<file path="src/rtl/dmem_arbiter_if.sv">
// ----------------------------------------------------------------------------
// dmem_arbiter_if
// Bundle of every bus signal around the data-memory arbiter. The CPU
// load/store path, the DMA/debug port and the single-port memory all
// connect through it.
//   master : requester/environment side. Drives the CPU and DMA requests and
//            the memory read data. Observes the stall, grants and memory
//            strobes.
//   slave  : arbiter side (dmem_arbiter).
// ----------------------------------------------------------------------------
interface dmem_arbiter_if;
    // CPU (EX/MEM) load/store path
    logic        cpu_req;
    logic        cpu_we;
    logic [31:0] cpu_addr;
    logic [31:0] cpu_wdata;
    logic [31:0] cpu_rdata;
    logic        cpu_stall;
    // DMA / debug port
    logic        dma_req;
    logic        dma_we;
    logic [31:0] dma_addr;
    logic [31:0] dma_wdata;
    logic        dma_gnt;
    logic        dma_done;
    logic [31:0] dma_rdata;
    // single-port data memory
    logic        mem_en;
    logic        mem_we;
    logic [31:0] mem_addr;
    logic [31:0] mem_wdata;
    logic [31:0] mem_rdata;

    modport master (
        output cpu_req, cpu_we, cpu_addr, cpu_wdata,
        output dma_req, dma_we, dma_addr, dma_wdata,
        output mem_rdata,
        input  cpu_rdata, cpu_stall,
        input  dma_gnt, dma_done, dma_rdata,
        input  mem_en, mem_we, mem_addr, mem_wdata
    );

    modport slave (
        input  cpu_req, cpu_we, cpu_addr, cpu_wdata,
        input  dma_req, dma_we, dma_addr, dma_wdata,
        input  mem_rdata,
        output cpu_rdata, cpu_stall,
        output dma_gnt, dma_done, dma_rdata,
        output mem_en, mem_we, mem_addr, mem_wdata
    );
endinterface

</file>
<file path="src/rtl/dmem_arbiter.sv">
// ----------------------------------------------------------------------------
// dmem_arbiter
// Shares the single-port data memory between the MEM-stage load/store path
// and a DMA/debug port. Each access holds the memory for WAIT_CYC cycles
// after a one-cycle IDLE arbitration slot. The CPU has priority. A streak
// counter hands the memory to a waiting DMA after STARVE_MAX consecutive
// contended CPU grants.
// Ports:
//   CLK  : clock
//   RST  : asynchronous, active-low reset
//   bus  : dmem_arbiter_if.slave. CPU request/stall/read data, DMA
//          request/grant/done/read data, and memory strobes/address/data.
// Parameters:
//   WAIT_CYC   : memory access length in cycles (1..15)
//   STARVE_MAX : max consecutive CPU grants while DMA waits (1..15)
// ----------------------------------------------------------------------------
module dmem_arbiter #(
    parameter int WAIT_CYC   = 2,
    parameter int STARVE_MAX = 4
) (
    input logic           CLK,
    input logic           RST,
    dmem_arbiter_if.slave bus
);

    typedef enum logic [1:0] {IDLE, CPU_BUSY, DMA_BUSY} state_t;

    localparam logic [3:0] LAST_CNT  = 4'(WAIT_CYC - 1);
    localparam logic [3:0] STARVE_LIM = 4'(STARVE_MAX);

    state_t      state, state_nxt;
    logic [3:0]  cnt, cnt_nxt;
    logic [3:0]  streak, streak_nxt;
    logic [31:0] dma_rdata_q;

    // Access descriptor captured at the grant edge. After a flush (cpu_req
    // dropped mid-access) the pipeline may change its inputs, but the access
    // still completes with the address, data and write enable it was granted
    // with.
    logic        acc_we;
    logic [31:0] acc_addr;
    logic [31:0] acc_wdata;

    logic busy;
    logic last;

    assign busy = (state != IDLE);
    assign last = busy && (cnt == LAST_CNT);

    // ------------------------------------------------------------------
    // Next-state logic: arbitration in IDLE, wait counting in BUSY.
    // ------------------------------------------------------------------
    always_comb begin
        // NOTE: every variable gets a default before the case statement, so
        // no path leaves it unassigned and no latch is inferred.
        state_nxt  = state;
        cnt_nxt    = cnt;
        streak_nxt = streak;
        case (state)
            IDLE: begin
                cnt_nxt = 4'd0;
                if (bus.dma_req && (!bus.cpu_req || streak == STARVE_LIM)) begin
                    state_nxt  = DMA_BUSY;
                    streak_nxt = 4'd0;
                end else if (bus.cpu_req) begin
                    state_nxt = CPU_BUSY;
                    if (!bus.dma_req)
                        streak_nxt = 4'd0;
                    else if (streak != STARVE_LIM)
                        streak_nxt = streak + 4'd1;
                end
            end
            CPU_BUSY, DMA_BUSY: begin
                // Accesses are never preempted; completion always returns to IDLE.
                if (cnt == LAST_CNT) begin
                    state_nxt = IDLE;
                    cnt_nxt   = 4'd0;
                end else begin
                    cnt_nxt = cnt + 4'd1;
                end
            end
            default: begin
                state_nxt = IDLE;
                cnt_nxt   = 4'd0;
            end
        endcase
    end

    // NOTE: sequential state uses non-blocking assignments only, so every
    // flop samples values from before the edge regardless of statement order.
    always_ff @(posedge CLK or negedge RST) begin
        if (!RST) begin
            state  <= IDLE;
            cnt    <= 4'd0;
            streak <= 4'd0;
        end else begin
            state  <= state_nxt;
            cnt    <= cnt_nxt;
            streak <= streak_nxt;
        end
    end

    // Latch the winning source's descriptor when leaving IDLE.
    always_ff @(posedge CLK or negedge RST) begin
        if (!RST) begin
            acc_we    <= 1'b0;
            acc_addr  <= 32'd0;
            acc_wdata <= 32'd0;
        end else if (state == IDLE) begin
            if (state_nxt == DMA_BUSY) begin
                acc_we    <= bus.dma_we;
                acc_addr  <= bus.dma_addr;
                acc_wdata <= bus.dma_wdata;
            end else if (state_nxt == CPU_BUSY) begin
                acc_we    <= bus.cpu_we;
                acc_addr  <= bus.cpu_addr;
                acc_wdata <= bus.cpu_wdata;
            end
        end
    end

    // DMA read data is held until the next DMA read completes.
    always_ff @(posedge CLK or negedge RST) begin
        if (!RST)
            dma_rdata_q <= 32'd0;
        else if (state == DMA_BUSY && last && !acc_we)
            dma_rdata_q <= bus.mem_rdata;
    end

    // ------------------------------------------------------------------
    // Outputs
    // ------------------------------------------------------------------
    assign bus.mem_en    = busy;
    // The write strobe appears only in the completion cycle. An access cut
    // off by reset therefore never commits.
    assign bus.mem_we    = last && acc_we;
    assign bus.mem_addr  = busy ? acc_addr  : 32'd0;
    assign bus.mem_wdata = busy ? acc_wdata : 32'd0;

    assign bus.cpu_stall = bus.cpu_req && !(state == CPU_BUSY && last);
    assign bus.cpu_rdata = (state == CPU_BUSY && last) ? bus.mem_rdata : 32'd0;

    assign bus.dma_gnt   = (state == DMA_BUSY);
    assign bus.dma_done  = (state == DMA_BUSY) && last;
    assign bus.dma_rdata = dma_rdata_q;

endmodule
</file>
<file path="src/flat_wrapper.sv">
// flat-port wrapper written by rule: the top's interface ports become plain ports
module dmem_arbiter_flat 
#(
    parameter int WAIT_CYC   = 2,
    parameter int STARVE_MAX = 4
)
  (CLK, RST, bus_cpu_req, bus_cpu_we, bus_cpu_addr, bus_cpu_wdata, bus_dma_req, bus_dma_we, bus_dma_addr, bus_dma_wdata, bus_mem_rdata, bus_cpu_rdata, bus_cpu_stall, bus_dma_gnt, bus_dma_done, bus_dma_rdata, bus_mem_en, bus_mem_we, bus_mem_addr, bus_mem_wdata);
  dmem_arbiter_if bus_i ();
  input logic CLK;
  input logic RST;
  input wire logic [$bits(bus_i.cpu_req)-1:0] bus_cpu_req;
  input wire logic [$bits(bus_i.cpu_we)-1:0] bus_cpu_we;
  input wire logic [$bits(bus_i.cpu_addr)-1:0] bus_cpu_addr;
  input wire logic [$bits(bus_i.cpu_wdata)-1:0] bus_cpu_wdata;
  input wire logic [$bits(bus_i.dma_req)-1:0] bus_dma_req;
  input wire logic [$bits(bus_i.dma_we)-1:0] bus_dma_we;
  input wire logic [$bits(bus_i.dma_addr)-1:0] bus_dma_addr;
  input wire logic [$bits(bus_i.dma_wdata)-1:0] bus_dma_wdata;
  input wire logic [$bits(bus_i.mem_rdata)-1:0] bus_mem_rdata;
  output wire logic [$bits(bus_i.cpu_rdata)-1:0] bus_cpu_rdata;
  output wire logic [$bits(bus_i.cpu_stall)-1:0] bus_cpu_stall;
  output wire logic [$bits(bus_i.dma_gnt)-1:0] bus_dma_gnt;
  output wire logic [$bits(bus_i.dma_done)-1:0] bus_dma_done;
  output wire logic [$bits(bus_i.dma_rdata)-1:0] bus_dma_rdata;
  output wire logic [$bits(bus_i.mem_en)-1:0] bus_mem_en;
  output wire logic [$bits(bus_i.mem_we)-1:0] bus_mem_we;
  output wire logic [$bits(bus_i.mem_addr)-1:0] bus_mem_addr;
  output wire logic [$bits(bus_i.mem_wdata)-1:0] bus_mem_wdata;
  assign bus_i.cpu_req = bus_cpu_req;
  assign bus_i.cpu_we = bus_cpu_we;
  assign bus_i.cpu_addr = bus_cpu_addr;
  assign bus_i.cpu_wdata = bus_cpu_wdata;
  assign bus_i.dma_req = bus_dma_req;
  assign bus_i.dma_we = bus_dma_we;
  assign bus_i.dma_addr = bus_dma_addr;
  assign bus_i.dma_wdata = bus_dma_wdata;
  assign bus_i.mem_rdata = bus_mem_rdata;
  assign bus_cpu_rdata = bus_i.cpu_rdata;
  assign bus_cpu_stall = bus_i.cpu_stall;
  assign bus_dma_gnt = bus_i.dma_gnt;
  assign bus_dma_done = bus_i.dma_done;
  assign bus_dma_rdata = bus_i.dma_rdata;
  assign bus_mem_en = bus_i.mem_en;
  assign bus_mem_we = bus_i.mem_we;
  assign bus_mem_addr = bus_i.mem_addr;
  assign bus_mem_wdata = bus_i.mem_wdata;
  dmem_arbiter #(.WAIT_CYC(WAIT_CYC), .STARVE_MAX(STARVE_MAX)) u_core (.CLK(CLK), .RST(RST), .bus(bus_i));
endmodule
</file>
<file path="config.mk">
export PLATFORM = ihp-sg13g2
export DESIGN_NAME = dmem_arbiter_flat
export DESIGN_NICKNAME = d
export VERILOG_FILES = /design/src/rtl/dmem_arbiter_if.sv /design/src/rtl/dmem_arbiter.sv /design/src/flat_wrapper.sv
export SDC_FILE = /design/constraint.sdc
export NUM_CORES = 1
export LEC_CHECK = 0
export BUFFER_PORTS_ARGS = -buffer_cell sg13g2_buf_1
export CAP_MARGIN = 25
export CORE_ASPECT_RATIO = 1.4
export CORE_MARGIN = 20
export CORE_UTILIZATION = 25
export CTS_BUF_LIST = sg13g2_buf_2 sg13g2_buf_4 sg13g2_buf_8
export DETAILED_ROUTE_END_ITERATION = 10
export GPL_ROUTABILITY_DRIVEN = 0
export PLACE_DENSITY = 0.52
export SLEW_MARGIN = 20
export SYNTH_ARGS = -nofsm -noshare
export SYNTH_HDL_FRONTEND = slang
export SYNTH_SLANG_ARGS = --single-unit
</file>
<file path="constraint.sdc">
create_clock -name CLK -period 1.3 [get_ports CLK]
set_input_delay 0.195 -clock CLK [delete_from_list [all_inputs] [get_ports CLK]]
set_output_delay 0.195 -clock CLK [all_outputs]
set_load 0.005 [all_outputs]
</file>
==> results of run 1 <==
[worst reg2reg max path, stage delays in order, from the launching register on]
cell	delay (ps)
dfrbpq_1	170
or2_2	230
buf_16	130
buf_16	80
buf_16	70
buf_1	80
buf_1	110
nor4_1	180
nor3_1	60
[power breakdown]
group          internal, mW  total (mW)  switching [mW]
Combinational          4.58        7.84            3.26
Sequential             6.57        7.09           0.517
Clock                 0.966        1.79           0.818
Total                  12.1        16.7            4.59
[layout by cell type, fill, tap and decap left out]
| master | count |
|---|---|
| or3_1 | 2 |
| a22oi_1 | 1 |
| and3_1 | 1 |
| dfrbpq_2 | 1 |
| xnor2_1 | 2 |
| buf_8 | 44 |
| and3_2 | 1 |
| nand2b_1 | 1 |
| buf_16 | 19 |
| mux2_2 | 28 |
| xor2_1 | 2 |
| a21o_1 | 3 |
| nand2_1 | 8 |
| nand3_1 | 3 |
| o21ai_1 | 3 |
| buf_1 | 315 |
| nor4_1 | 129 |
| mux2_1 | 4 |
| nor3_2 | 4 |
| or2_2 | 1 |
| buf_2 | 86 |
| buf_4 | 13 |
| nor2_2 | 2 |
| nor4_2 | 1 |
| nor3_1 | 69 |
| a21oi_2 | 1 |
| a21oi_1 | 5 |
| nor2b_2 | 1 |
| inv_1 | 10 |
| dfrbpq_1 | 106 |
| nor2_1 | 71 |
| and2_1 | 96 |
[routing by layer]
metal | up-vias | part of all wire, %
Metal4 | 0 | 1.6
Metal1 | 3129 | -
Metal5 | - | 0
Metal2 | 2786 | 50
Metal3 | 94 | 49
[final timing paths]
| path | slack (ps) | start | endpoint | depth (start not counted) |
|---|---|---|---|---|
| min in group asynchronous | 550 | RST | u_core.bus.dma_rdata[11]$_DFFE_PN0P_ | 2 |
| max in group asynchronous | 550 | RST | u_core.bus.dma_rdata[8]$_DFFE_PN0P_ | 2 |
| min | 170 | bus_mem_rdata[30] | u_core.bus.dma_rdata[30]$_DFFE_PN0P_ | 2 |
| max | -20 | u_core.cnt[1]$_DFF_PN0_ | bus_cpu_rdata[8] | 7 |
| min reg2reg | 310 | u_core.acc_wdata[11]$_DFFE_PN0P_ | u_core.acc_wdata[11]$_DFFE_PN0P_ | 2 |
| max reg2reg | 70 | u_core.state[1]$_DFF_PN0_ | u_core.acc_addr[0]$_DFFE_PN0P_ | 8 |
[cell families after synthesis]
family / synth area share (%)
AND/OR/NAND/NOR: 35.3
flip-flops: 50.5
buffers and inverters: 6.26
multiplexers: 6.09
AO/OA/AOI/OAI: 1.31
XOR/XNOR: 0.560
[cell type report]
class | instances | area, sq um
Fill cell | 2690 | 25900
Sequential cell | 107 | 5240
Timing Repair Buffer | 460 | 4750
Multi-Input combinational cell | 439 | 4520
Clock buffer | 17 | 401
Clock inverter | 5 | 27.2
Inverter | 5 | 27.2
[timing repair]
item | 4_1_cts | 5_1_grt
setup buffers | 8 | 17
pin swaps | 3 | 5
setup endpoints to repair | 85 | 116
gates resized for setup | 102 | 59
[flip-flops by register name, indices dropped and copies added, names as in the netlist]
signal / flops
u_core.state: 2
u_core.bus.dma_rdata: 32
u_core.cnt: 4
u_core.streak: 4
u_core.acc_addr: 32
u_core.acc_wdata: 32
u_core.acc_we: 1
[metrics by stage]
step / std cells / hold WS [ps] / TNS, ps / util [%] / total power [mW]
after floorplan: 620 / 282 / 0 / - / 10.1
after global placement: 988 / 304 / 0 / 32.6 / 12.9
after detailed placement: 988 / 306 / 0 / 32.6 / 12.9
after CTS: 1018 / 143 / -2640 / 35.1 / 15.8
after global routing: 1033 / 138 / -5100 / 36.6 / 17.7
final: 1033 / 169 / -358 / 36.6 / 16.7
==> summary.md, run 1 <==
| Metric | Value |
|---|---|
| Status | `finished with violations` |
| Failing checks | `max-fanout violations, negative setup slack` |
| Metal2 GRT Util | `around 16%` |
| Cell Area, Synth | `0.0104 sq mm` |
| Startpoint Class | `flip-flop` |
| Metal4 WL | `between 500 and 600 microns` |
| Worst path cell trace | `nand2b_1, or3_1, nor3_2, buf_8, buf_2, and2_1, buf_2` |
| CTS Root Cell | `buf_8` |
| Die Span Y | `281 microns` |
| Final Hold Violating Endpoints | `0` |
| Commonest cells in the netlist | `nor4_1 (130), dfrbpq_1 (107), and2_1 (96)` |
| DR pass1 iterations | `4` |
| Critical Path Fanout Max | `6` |
| Minimum clock period | `1320 ps` |
| Vias in the first global route | `6,413` |
| DP Area | `between 0.01 and 0.015 sq mm` |
| Fraction of layout cells with a size suffix above 1 | `19.6%` |
| Metal3 Resource Use GR | `11.9%` |
| Worst skew pair latency | `between 200 and 250 ps` |
| Crit path buf inv count | `3` |
| Tcrit/Tclk final | `101%` |
| Max Slew Vio Count | `0` |
| Static leakage | `1710 nW` |
| Layout Nets | `around 1,200` |
| Full die area | `between 0.05 and 0.06 sq mm` |
| Worst path top cell family by delay | `simple AND/OR/NAND/NOR gates` |
| Flops & latches, synth | `107` |
| DR WL Metal3 | `15,500 microns` |
| DRT iter0 DRCs | `260` |
| IO Pins | `approximately 300` |
| Syn_nets | `786` |
| Syn Area/Cell | `16.7 sq um` |
| CP peak stage delay | `between 150 and 200 ps` |
| Post-Route WL | `32,000 microns` |
| Metal2 wire length | `15,900 microns` |
| Final Setup Violations | `32` |
| VDD IR max | `between 30 and 40 mV` |
| Most used cell, CP | `buf_2` |
| First-pass GRT wire length | `47,000 microns` |
| Clock buffer depth | `2` |
| Pwr dens | `about 1100 mW/mm^2` |
| TAP cells | `0` |
| Site Rows | `63` |
| Post-synthesis sequential area ratio | `50.5%` |
| GRT Overall Usage | `6.98%` |
| GR Util Metal4 | `0%` |
| CP Data Arrival Time | `1120 ps` |
| Hpwl dp | `26,200 microns` |
| Ys flop type | `dfrbpq_1` |
| Fmax | `roughly 760 MHz` |
| Cts bufs inserted | `17` |
| Max-cap viol count | `0` |
| Drc violations | `0` |
| Syn Inst Count | `slightly above 600` |
| Initial Util | `25.4%` |
| Core area | `a little over 0.04 sq mm` |
| CP Capture Type | `output pin` |
| Die Wd | `212 microns` |
| # H-tree levels | `4` |
| Register clock-pin slew on the reported worst setup and hold paths | `30 ps` |
| Fin area | `around 0.015 sq mm` |
| Ranking of synthesized cells by area | `dfrbpq_1 (51%), nor4_1 (14%), and2_1 (8.4%), nor3_1 (6.2%), mux2_2 (5.4%)` |
| Inserted Diodes | `0` |
| Layout area overhead | `44.3%` |
| Synth unique cells | `27` |
| Number of routed nets with antenna violations | `0` |
| Slowest-stage cell, CP | `dfrbpq_2` |
| Grt ovf | `0` |
| CTS tree | `built` |
| Yosys top cell by area | `dfrbpq_1` |
| Initial antenna violation count | `0` |
| Slew @ Worst Pin | `391 ps` |
| Pins over their fanout limit | `1` |
| Most used standard cell by instance count after synthesis | `nor4_1` |
| Synth top area share | `50.5%` |
| Top Usage Layer GRT | `Metal2` |
| Via Count | `6,009` |
| CP required | `around 1100 ps` |
| Setup WS post-layout | `-18.9 ps` |
| Setup Skew | `6.80 ps` |
| Largest net degree at the start of global routing | `17` |
| Worst min-delay path class | `in -> reg` |
| Wire length per cell | `31.0 microns` |
| Total clock sinks | `107` |
| DP Worst Slack | `~56 ps` |
| CTS Hold Buffers Added | `0` |
| Port-buffer cells | `a little under 300` |
| Crit Path Class | `reg -> out` |
| Routed vias/inst | `roughly 5.8` |
| Slew headroom | `between 80% and 90%` |
| RSZ-0062 raised after global routing | `true` |
| Warnings, synthesis | `1` |
Power figures use the tool's default switching activity.
==> run 2: changes to the inputs <==
--- a/config.mk
+++ b/config.mk
@@ -9,11 +9,11 @@
 export CAP_MARGIN = 25
 export CORE_ASPECT_RATIO = 1.4
 export CORE_MARGIN = 20
-export CORE_UTILIZATION = 25
+export CORE_UTILIZATION = 40
 export CTS_BUF_LIST = sg13g2_buf_2 sg13g2_buf_4 sg13g2_buf_8
 export DETAILED_ROUTE_END_ITERATION = 10
 export GPL_ROUTABILITY_DRIVEN = 0
-export PLACE_DENSITY = 0.52
+export PLACE_DENSITY = 0.75
 export SLEW_MARGIN = 20
 export SYNTH_ARGS = -nofsm -noshare
 export SYNTH_HDL_FRONTEND = slang
==> run 2 against run 1 <==
The run still ends with max-fanout violations, negative setup slack unresolved; count of clock-buffer cells in the layout unchanged; combinational power decreased by 12%; largest power group is now sequential cells; non-clock buffer count is 8 lower; global-route usage is 2.6 points higher; setup slack got worse by 76 ps; critical path type unchanged; first-iteration DRC count rose by 38%.
==> summary.md, run 2 (synthesis gave the netlist of run 1 again) <==
| Metric | Value |
|---|---|
| Status | `finished with violations` |
| Failing checks | `max-fanout violations, negative setup slack` |
| DP Area | `0.0131 sq mm (-1.7%)` |
| Placed cells | `987 (-0.10%)` |
| Worst R2R End | `u_core.bus.dma_rdata[15]$_DFFE_PN0P_` |
| Wire length per cell | `29.5 microns (-4.9%)` |
| Total clock sinks | `107 (unchanged)` |
| TAP cells | `0 (unchanged)` |
| Initial Util | `41.2% (+16 points)` |
| Startpoint Class | `flip-flop` |
| CTS Hold Buffers Added | `0 (unchanged)` |
| Max Slew Vio Count | `0 (unchanged)` |
| Crit Path Class | `reg -> out` |
| CP required | `1110 ps (about the same)` |
| Reg-to-Reg Start | `u_core.cnt[1]$_DFF_PN0_` |
| Clock buffer depth | `2 (unchanged)` |
| Worst min-delay path class | `in -> reg` |
| Register clock-pin slew on the reported worst setup and hold paths | `30 ps (about the same)` |
| DP Worst Slack | `-98.6 ps (-154 ps)` |
| Metal2 wire length | `15,300 microns (-4.0%)` |
| Grt ovf | `0 (unchanged)` |
| Via Count | `6,078 (+1.1%)` |
| Routed vias/inst | `5.93 (+1.9%)` |
| Fin area | `0.0144 sq mm (-4.0%)` |
| Register area | `0.00524 sq mm (unchanged)` |
| Fill count | `1,346 (-50%)` |
| Minimum clock period | `1390 ps (+76.0 ps)` |
| Multi-input logic area | `0.00451 sq mm (-0.16%)` |
| Tot Pwr | `15.7 mW (-5.9%)` |
| Metal4 WL | `808 microns (+56%)` |
| R2R depth | `7 (-1)` |
| CP Data Arrival Time | `1200 ps (+80 ps)` |
| Pwr dens | `1090 mW/mm^2 (-2.0%)` |
| Inserted Diodes | `0 (unchanged)` |
| Hold_sp | `bus_mem_rdata[4]` |
| Final Hold Violating Endpoints | `0 (unchanged)` |
| # H-tree levels | `4 (unchanged)` |
| RSZ-0062 raised after global routing | `true` |
| Die Span Y | `231 microns (-18%)` |
| Fin cells | `1,025 (-0.77%)` |
| Layout Nets | `1,188 (-0.67%)` |
| Max-cap viol count | `0 (unchanged)` |
| Post-Route WL | `30,200 microns (-5.6%)` |
| FF-to-FF setup slack | `70 ps (about the same)` |
| Pins over their fanout limit | `1 (unchanged)` |
| Cts bufs inserted | `17 (unchanged)` |
| Worst skew pair latency | `230 ps (about the same)` |
| Port-buffer cells | `298 (unchanged)` |
| Drc violations | `0 (unchanged)` |
| Full die area | `0.0406 sq mm (-32%)` |
| Fraction of layout cells with a size suffix above 1 | `17.9% (-1.7 points)` |
| GRT Overall Usage | `9.59% (+2.6 points)` |
| Site Rows | `49 (-22%)` |
| Slew @ Worst Pin | `235 ps (-156 ps)` |
| Number of routed nets with antenna violations | `0 (unchanged)` |
| Fmax | `717 MHz (-5.4%)` |
| Static leakage | `776 nW (-55%)` |
| Layout area overhead | `38.5%` |
| Final Setup Violations | `30 (-6.3%)` |
| IO Pins | `299 (unchanged)` |
| First-pass GRT wire length | `44,200 microns (-5.8%)` |
| Largest net degree at the start of global routing | `17 (unchanged)` |
| CTS tree | `built` |
| Hold path cells | `2 (unchanged)` |
| Vias in the first global route | `6,140 (-4.3%)` |
| CP Capture Type | `output pin` |
| Tcrit/Tclk final | `107% (+5.8 points)` |
| Critical Path Fanout Max | `8 (+2)` |
| Most common cell after layout, fill and taps aside | `buf_1` |
| Core area | `0.0252 sq mm (-39%)` |
| Hpwl dp | `24,400 microns (-6.9%)` |
| CTS Root Cell | `buf_8` |
| Die Wd | `176 microns (-17%)` |
| Setup Skew | `8.31 ps (+1.51 ps)` |
| VDD IR max | `10.7 mV (-73%)` |
| Setup WS post-layout | `-94.9 ps (-76.0 ps)` |
| Final core occ | `57.1% (+21 points)` |
| DRT iter0 DRCs | `358 (+38%)` |
| Initial antenna violation count | `0 (unchanged)` |
| Slew headroom | `90.6% (+6.2 points)` |
| Commonest cells after routing, fill and taps aside | `buf_1 (325), nor4_1 (129), dfrbpq_1 (106), and2_1 (96), buf_2 (87)` |
| DR WL Metal3 | `14,100 microns (-9.3%)` |
| DR pass1 iterations | `4 (unchanged)` |
| Hold path endpoint | `u_core.bus.dma_rdata[4]$_DFFE_PN0P_` |
run 2: cell types whose count changed in the layout (fill, tap and decap cells not counted), sizes merged:
cell,delta
buf,-8
run 2: through the flow:
| step | hold slack, ps | TNS [ps] |
|---|---|---|
| 2_1_floorplan | 282 | 0 |
| 3_3_place_gp | 302 | 0 |
| 3_5_place_dp | 306 | -639 |
| 4_1_cts | 154 | -3100 |
| 5_1_grt | 146 | -7810 |
| 6_report | 171 | -1990 |
run 2: cell type report:
type | count | area share [%]
sequential | 107 | 36.5
multi-input combinational | 439 | 31.4
timing repair buffer | 452 | 29.0
clock buffer | 17 | 2.79
clock inverter | 5 | 0.189
inverter | 5 | 0.189
run 2: critical path, cell delays in order (launching register included):
cell,delay (ps)
dfrbpq_2,180
nand2b_1,90
or3_1,150
nor3_2,150
buf_8,130
buf_16,70
and2_1,100
buf_2,90
run 2: worst max path at each step:
| stage | start | endpoint | slack, ps | depth (start not counted) |
|---|---|---|---|---|
| 2_1_floorplan | u_core.cnt[0]$_DFF_PN0_ | u_core.bus.dma_rdata[10]$_DFFE_PN0P_ | 130 | 6 |
| 6_report | u_core.cnt[1]$_DFF_PN0_ | bus_cpu_rdata[30] | -90 | 7 |
| 5_1_grt | u_core.cnt[1]$_DFF_PN0_ | bus_cpu_rdata[5] | -210 | 7 |
| 4_1_cts | u_core.cnt[1]$_DFF_PN0_ | bus_cpu_rdata[8] | -110 | 7 |
| 3_3_place_gp | u_core.streak[0]$_DFFE_PN0P_ | u_core.acc_wdata[3]$_DFFE_PN0P_ | 50 | 6 |
| 3_5_place_dp | u_core.streak[0]$_DFFE_PN0P_ | u_core.acc_addr[20]$_DFFE_PN0P_ | -100 | 7 |
run 2: what timing repair did:
| action | 4_1_cts | 5_1_grt |
|---|---|---|
| resized for setup | 59 | 80 |
| pin swaps | 9 | 7 |
| gates cloned | 0 | 0 |
| setup buffers | 10 | 9 |
| setup endpoints to repair | 87 | 102 |
| endpoints found under the hold margin | 0 | 0 |
run 2: where the power goes:
part	internal, mW	switching, mW
Clock	0.965	0.788
Combinational	3.81	3.06
Sequential	6.57	0.521
run 2: routing by layer:
metal	vias up	track usage [%]	part of all wire, %
Metal1	3114	-	-
Metal2	2836	23.6	51
Metal3	128	15.5	47
Metal4	0	0.0875	2.7
Metal5	-	0	0
==> run 3: changes to the inputs <==
--- a/config.mk
+++ b/config.mk
@@ -14,6 +14,7 @@
 export DETAILED_ROUTE_END_ITERATION = 10
 export GPL_ROUTABILITY_DRIVEN = 0
 export PLACE_DENSITY = 0.75
+export REMOVE_ABC_BUFFERS = 1
 export SLEW_MARGIN = 20
 export SYNTH_ARGS = -nofsm -noshare
 export SYNTH_HDL_FRONTEND = slang
==> run 3 against run 2 <==
Critical path type unchanged; the flow still finishes with violations (max-fanout violations, negative setup slack); flip-flop and latch count unchanged; final cell count up 1.1%; routed wire length fell by 2.2%.
==> summary.md, run 3 (synthesis gave the netlist of run 1 again) <==
| Metric | Value |
|---|---|
| CP Capture Type | `output pin` |
| Commonest cells after routing, fill and taps aside | `buf_1 (352), nor4_1 (130), dfrbpq_1 (104), and2_1 (95), buf_2 (72)` |
| Wire length per cell | `28.5 microns (-3.2%)` |
| Post-Route WL | `29,500 microns (-2.2%)` |
| RSZ-0062 raised after global routing | `true` |
| Minimum clock period | `1370 ps (-27.1 ps)` |
| DR pass1 iterations | `4 (unchanged)` |
| Max Slew Vio Count | `0 (unchanged)` |
| Initial antenna violation count | `0 (unchanged)` |
| Fraction of layout cells with a size suffix above 1 | `16.3% (-1.5 points)` |
| Die Wd | `176 microns (unchanged)` |
| VDD IR max | `20.6 mV (+93%)` |
| Pins over their fanout limit | `1 (unchanged)` |
| Hold path endpoint | `u_core.bus.dma_rdata[4]$_DFFE_PN0P_` |
| DRT iter0 DRCs | `362 (+1.1%)` |
| Layout Nets | `1,199 (+0.93%)` |
| Total clock sinks | `107 (unchanged)` |
| Max-cap viol count | `0 (unchanged)` |
| CTS Hold Buffers Added | `0 (unchanged)` |
| IO Pins | `299 (unchanged)` |
| Sw Share | `28.5% (+0.68 points)` |
| Crit Path Class | `reg -> out` |
| Static leakage | `769 nW (-0.98%)` |
| Grt ovf | `0 (unchanged)` |
| Status | `finished with violations` |
| Die Span Y | `231 microns (unchanged)` |
| Clock power frac | `11.4% (+0.2 points)` |
| TAP cells | `0 (unchanged)` |
| Power share of the combinational group | `42.1% (-1.6 points)` |
| Number of routed nets with antenna violations | `0 (unchanged)` |
| Vias in the first global route | `6,246 (+1.7%)` |
| GRT Overall Usage | `9.53% (-0.067 points)` |
| Final Setup Violations | `34 (+13%)` |
| Final Hold Violating Endpoints | `0 (unchanged)` |
| Hold_sp | `bus_mem_rdata[4]` |
| Slew @ Worst Pin | `235 ps (-0.430 ps)` |
| Cts bufs inserted | `17 (unchanged)` |
| Tcrit/Tclk final | `105% (-2.1 points)` |
| Layout area overhead | `36.9%` |
| CP required | `1110 ps (about the same)` |
| Reg-to-Reg Start | `u_core.cnt[1]$_DFF_PN0_` |
| Clock buffer depth | `2 (unchanged)` |
| # H-tree levels | `4 (unchanged)` |
| Slew headroom | `90.6% (about the same)` |
| First-pass GRT wire length | `44,200 microns (-0.18%)` |
| DR WL Metal3 | `13,700 microns (-2.9%)` |
| Via Count | `6,109 (+0.51%)` |
| TNS Setup | `-1750 ps (+242 ps)` |
| Setup Skew | `4.45 ps (-3.86 ps)` |
| Setup WS post-layout | `-67.8 ps (+27.1 ps)` |
| Power Internal | `10.9 mW (-3.7%)` |
| Initial Util | `41.2% (unchanged)` |
| Fmax | `731 MHz (+2.0%)` |
| DP Worst Slack | `-90.6 ps (+8.01 ps)` |
| Pwr dens | `1080 mW/mm^2 (-1.6%)` |
| Tot Pwr | `15.3 mW (-2.8%)` |
| Largest net degree at the start of global routing | `17 (unchanged)` |
| Full die area | `0.0406 sq mm (unchanged)` |
| CP Data Arrival Time | `1170 ps (-30 ps)` |
| Startpoint Class | `flip-flop` |
| Site Rows | `49 (unchanged)` |
| Hpwl dp | `24,700 microns (+1.5%)` |
| FF-to-FF setup slack | `60 ps (about the same)` |
| Core area | `0.0252 sq mm (unchanged)` |
| Hold path cells | `2 (unchanged)` |
| Register clock-pin slew on the reported worst setup and hold paths | `30 ps (about the same)` |
| Metal4 WL | `772 microns (-4.5%)` |
| Failing checks | `max-fanout violations, negative setup slack` |
| Worst min-delay path class | `in -> reg` |
| CTS Root Cell | `buf_8` |
| Switching power total | `4.35 mW (-0.45%)` |
| Routed vias/inst | `5.90 (-0.56%)` |
| Inserted Diodes | `0 (unchanged)` |
| Metal2 wire length | `15,100 microns (-1.4%)` |
| Seq pwr share | `46.5% (+1.4 points)` |
| Critical Path Fanout Max | `6 (-2)` |
| CTS tree | `built` |
| Worst R2R End | `u_core.bus.dma_rdata[23]$_DFFE_PN0P_` |
| Port-buffer cells | `298 (unchanged)` |
| Most common cell after layout, fill and taps aside | `buf_1` |
| Worst skew pair latency | `230 ps (about the same)` |
| Drc violations | `0 (unchanged)` |
| R2R depth | `7 (unchanged)` |
run 3: cell types whose count changed in the layout (fill, tap and decap cells not counted), moves of 2 or more:
cell / change
buf_4: +6
buf_16: -7
buf_1: +27
dfrbpq_2: +2
dfrbpq_1: -2
buf_2: -15
run 3: layout make-up:
cell class	count	area, sq um
clock buffers	17	401
inverters	5	27.2
clock inverters	5	27.2
flip-flops and latches	107	5250
multi-input cells	439	4510
fillers	1409	11000
repair buffers	463	3990
run 3: through the flow:
step                      std cells  area, sq um  hold slack (ps)  util [%]
after floorplan                 551         9750              282         -
after global placement          996        13200              296      52.6
after detailed placement       1000        13300              305      52.7
after CTS                      1034        14000              156      55.7
after global routing           1036        14200              161      56.4
final                          1036        14200              166      56.4
run 3: worst max-delay path by stage:
stage,from,end,slack [ps]
2_1_floorplan,u_core.state[1]$_DFF_PN0_,u_core.acc_addr[0]$_DFFE_PN0P_,-1980
3_3_place_gp,u_core.cnt[1]$_DFF_PN0_,bus_cpu_rdata[3],10
3_5_place_dp,u_core.cnt[1]$_DFF_PN0_,bus_cpu_rdata[13],-90
4_1_cts,u_core.cnt[1]$_DFF_PN0_,bus_cpu_stall,-110
5_1_grt,u_core.cnt[1]$_DFF_PN0_,bus_cpu_rdata[8],-160
6_report,u_core.cnt[1]$_DFF_PN0_,bus_cpu_stall,-70
run 3: worst max-delay path, stage by stage (launching register included):
cell and delay, ps:
dfrbpq_2 180, nand2b_1 80, or3_1 160, nor3_2 100, buf_8 110, buf_8 70, buf_8 70, buf_1 60
nor2_1 30, buf_1 80
run 3: per-layer routing:
metal	GRT usage [%]	vias to the layer above	share of wire (%)
Metal1	-	3134	-
Metal3	15.4	138	46
Metal4	0.109	0	2.6
Metal5	0	-	0
Metal2	23.4	2837	51
run 3: power by group through the flow:
stage               registers [mW]  clock network (mW)  logic (mW)
floorplan                     6.80                   0        2.13
global placement              7.10                   0        5.54
detailed placement            7.13                   0        5.65
CTS                           7.09                1.79        6.12
global route                  7.21                1.89        7.08
finish                        7.09                1.75        6.43
run 3: what timing repair did:
action	4_1_cts	5_1_grt
endpoints found under the setup margin	94	94
pin swaps	3	5
setup buffers	12	2
cloned	0	0
resized for setup	62	41
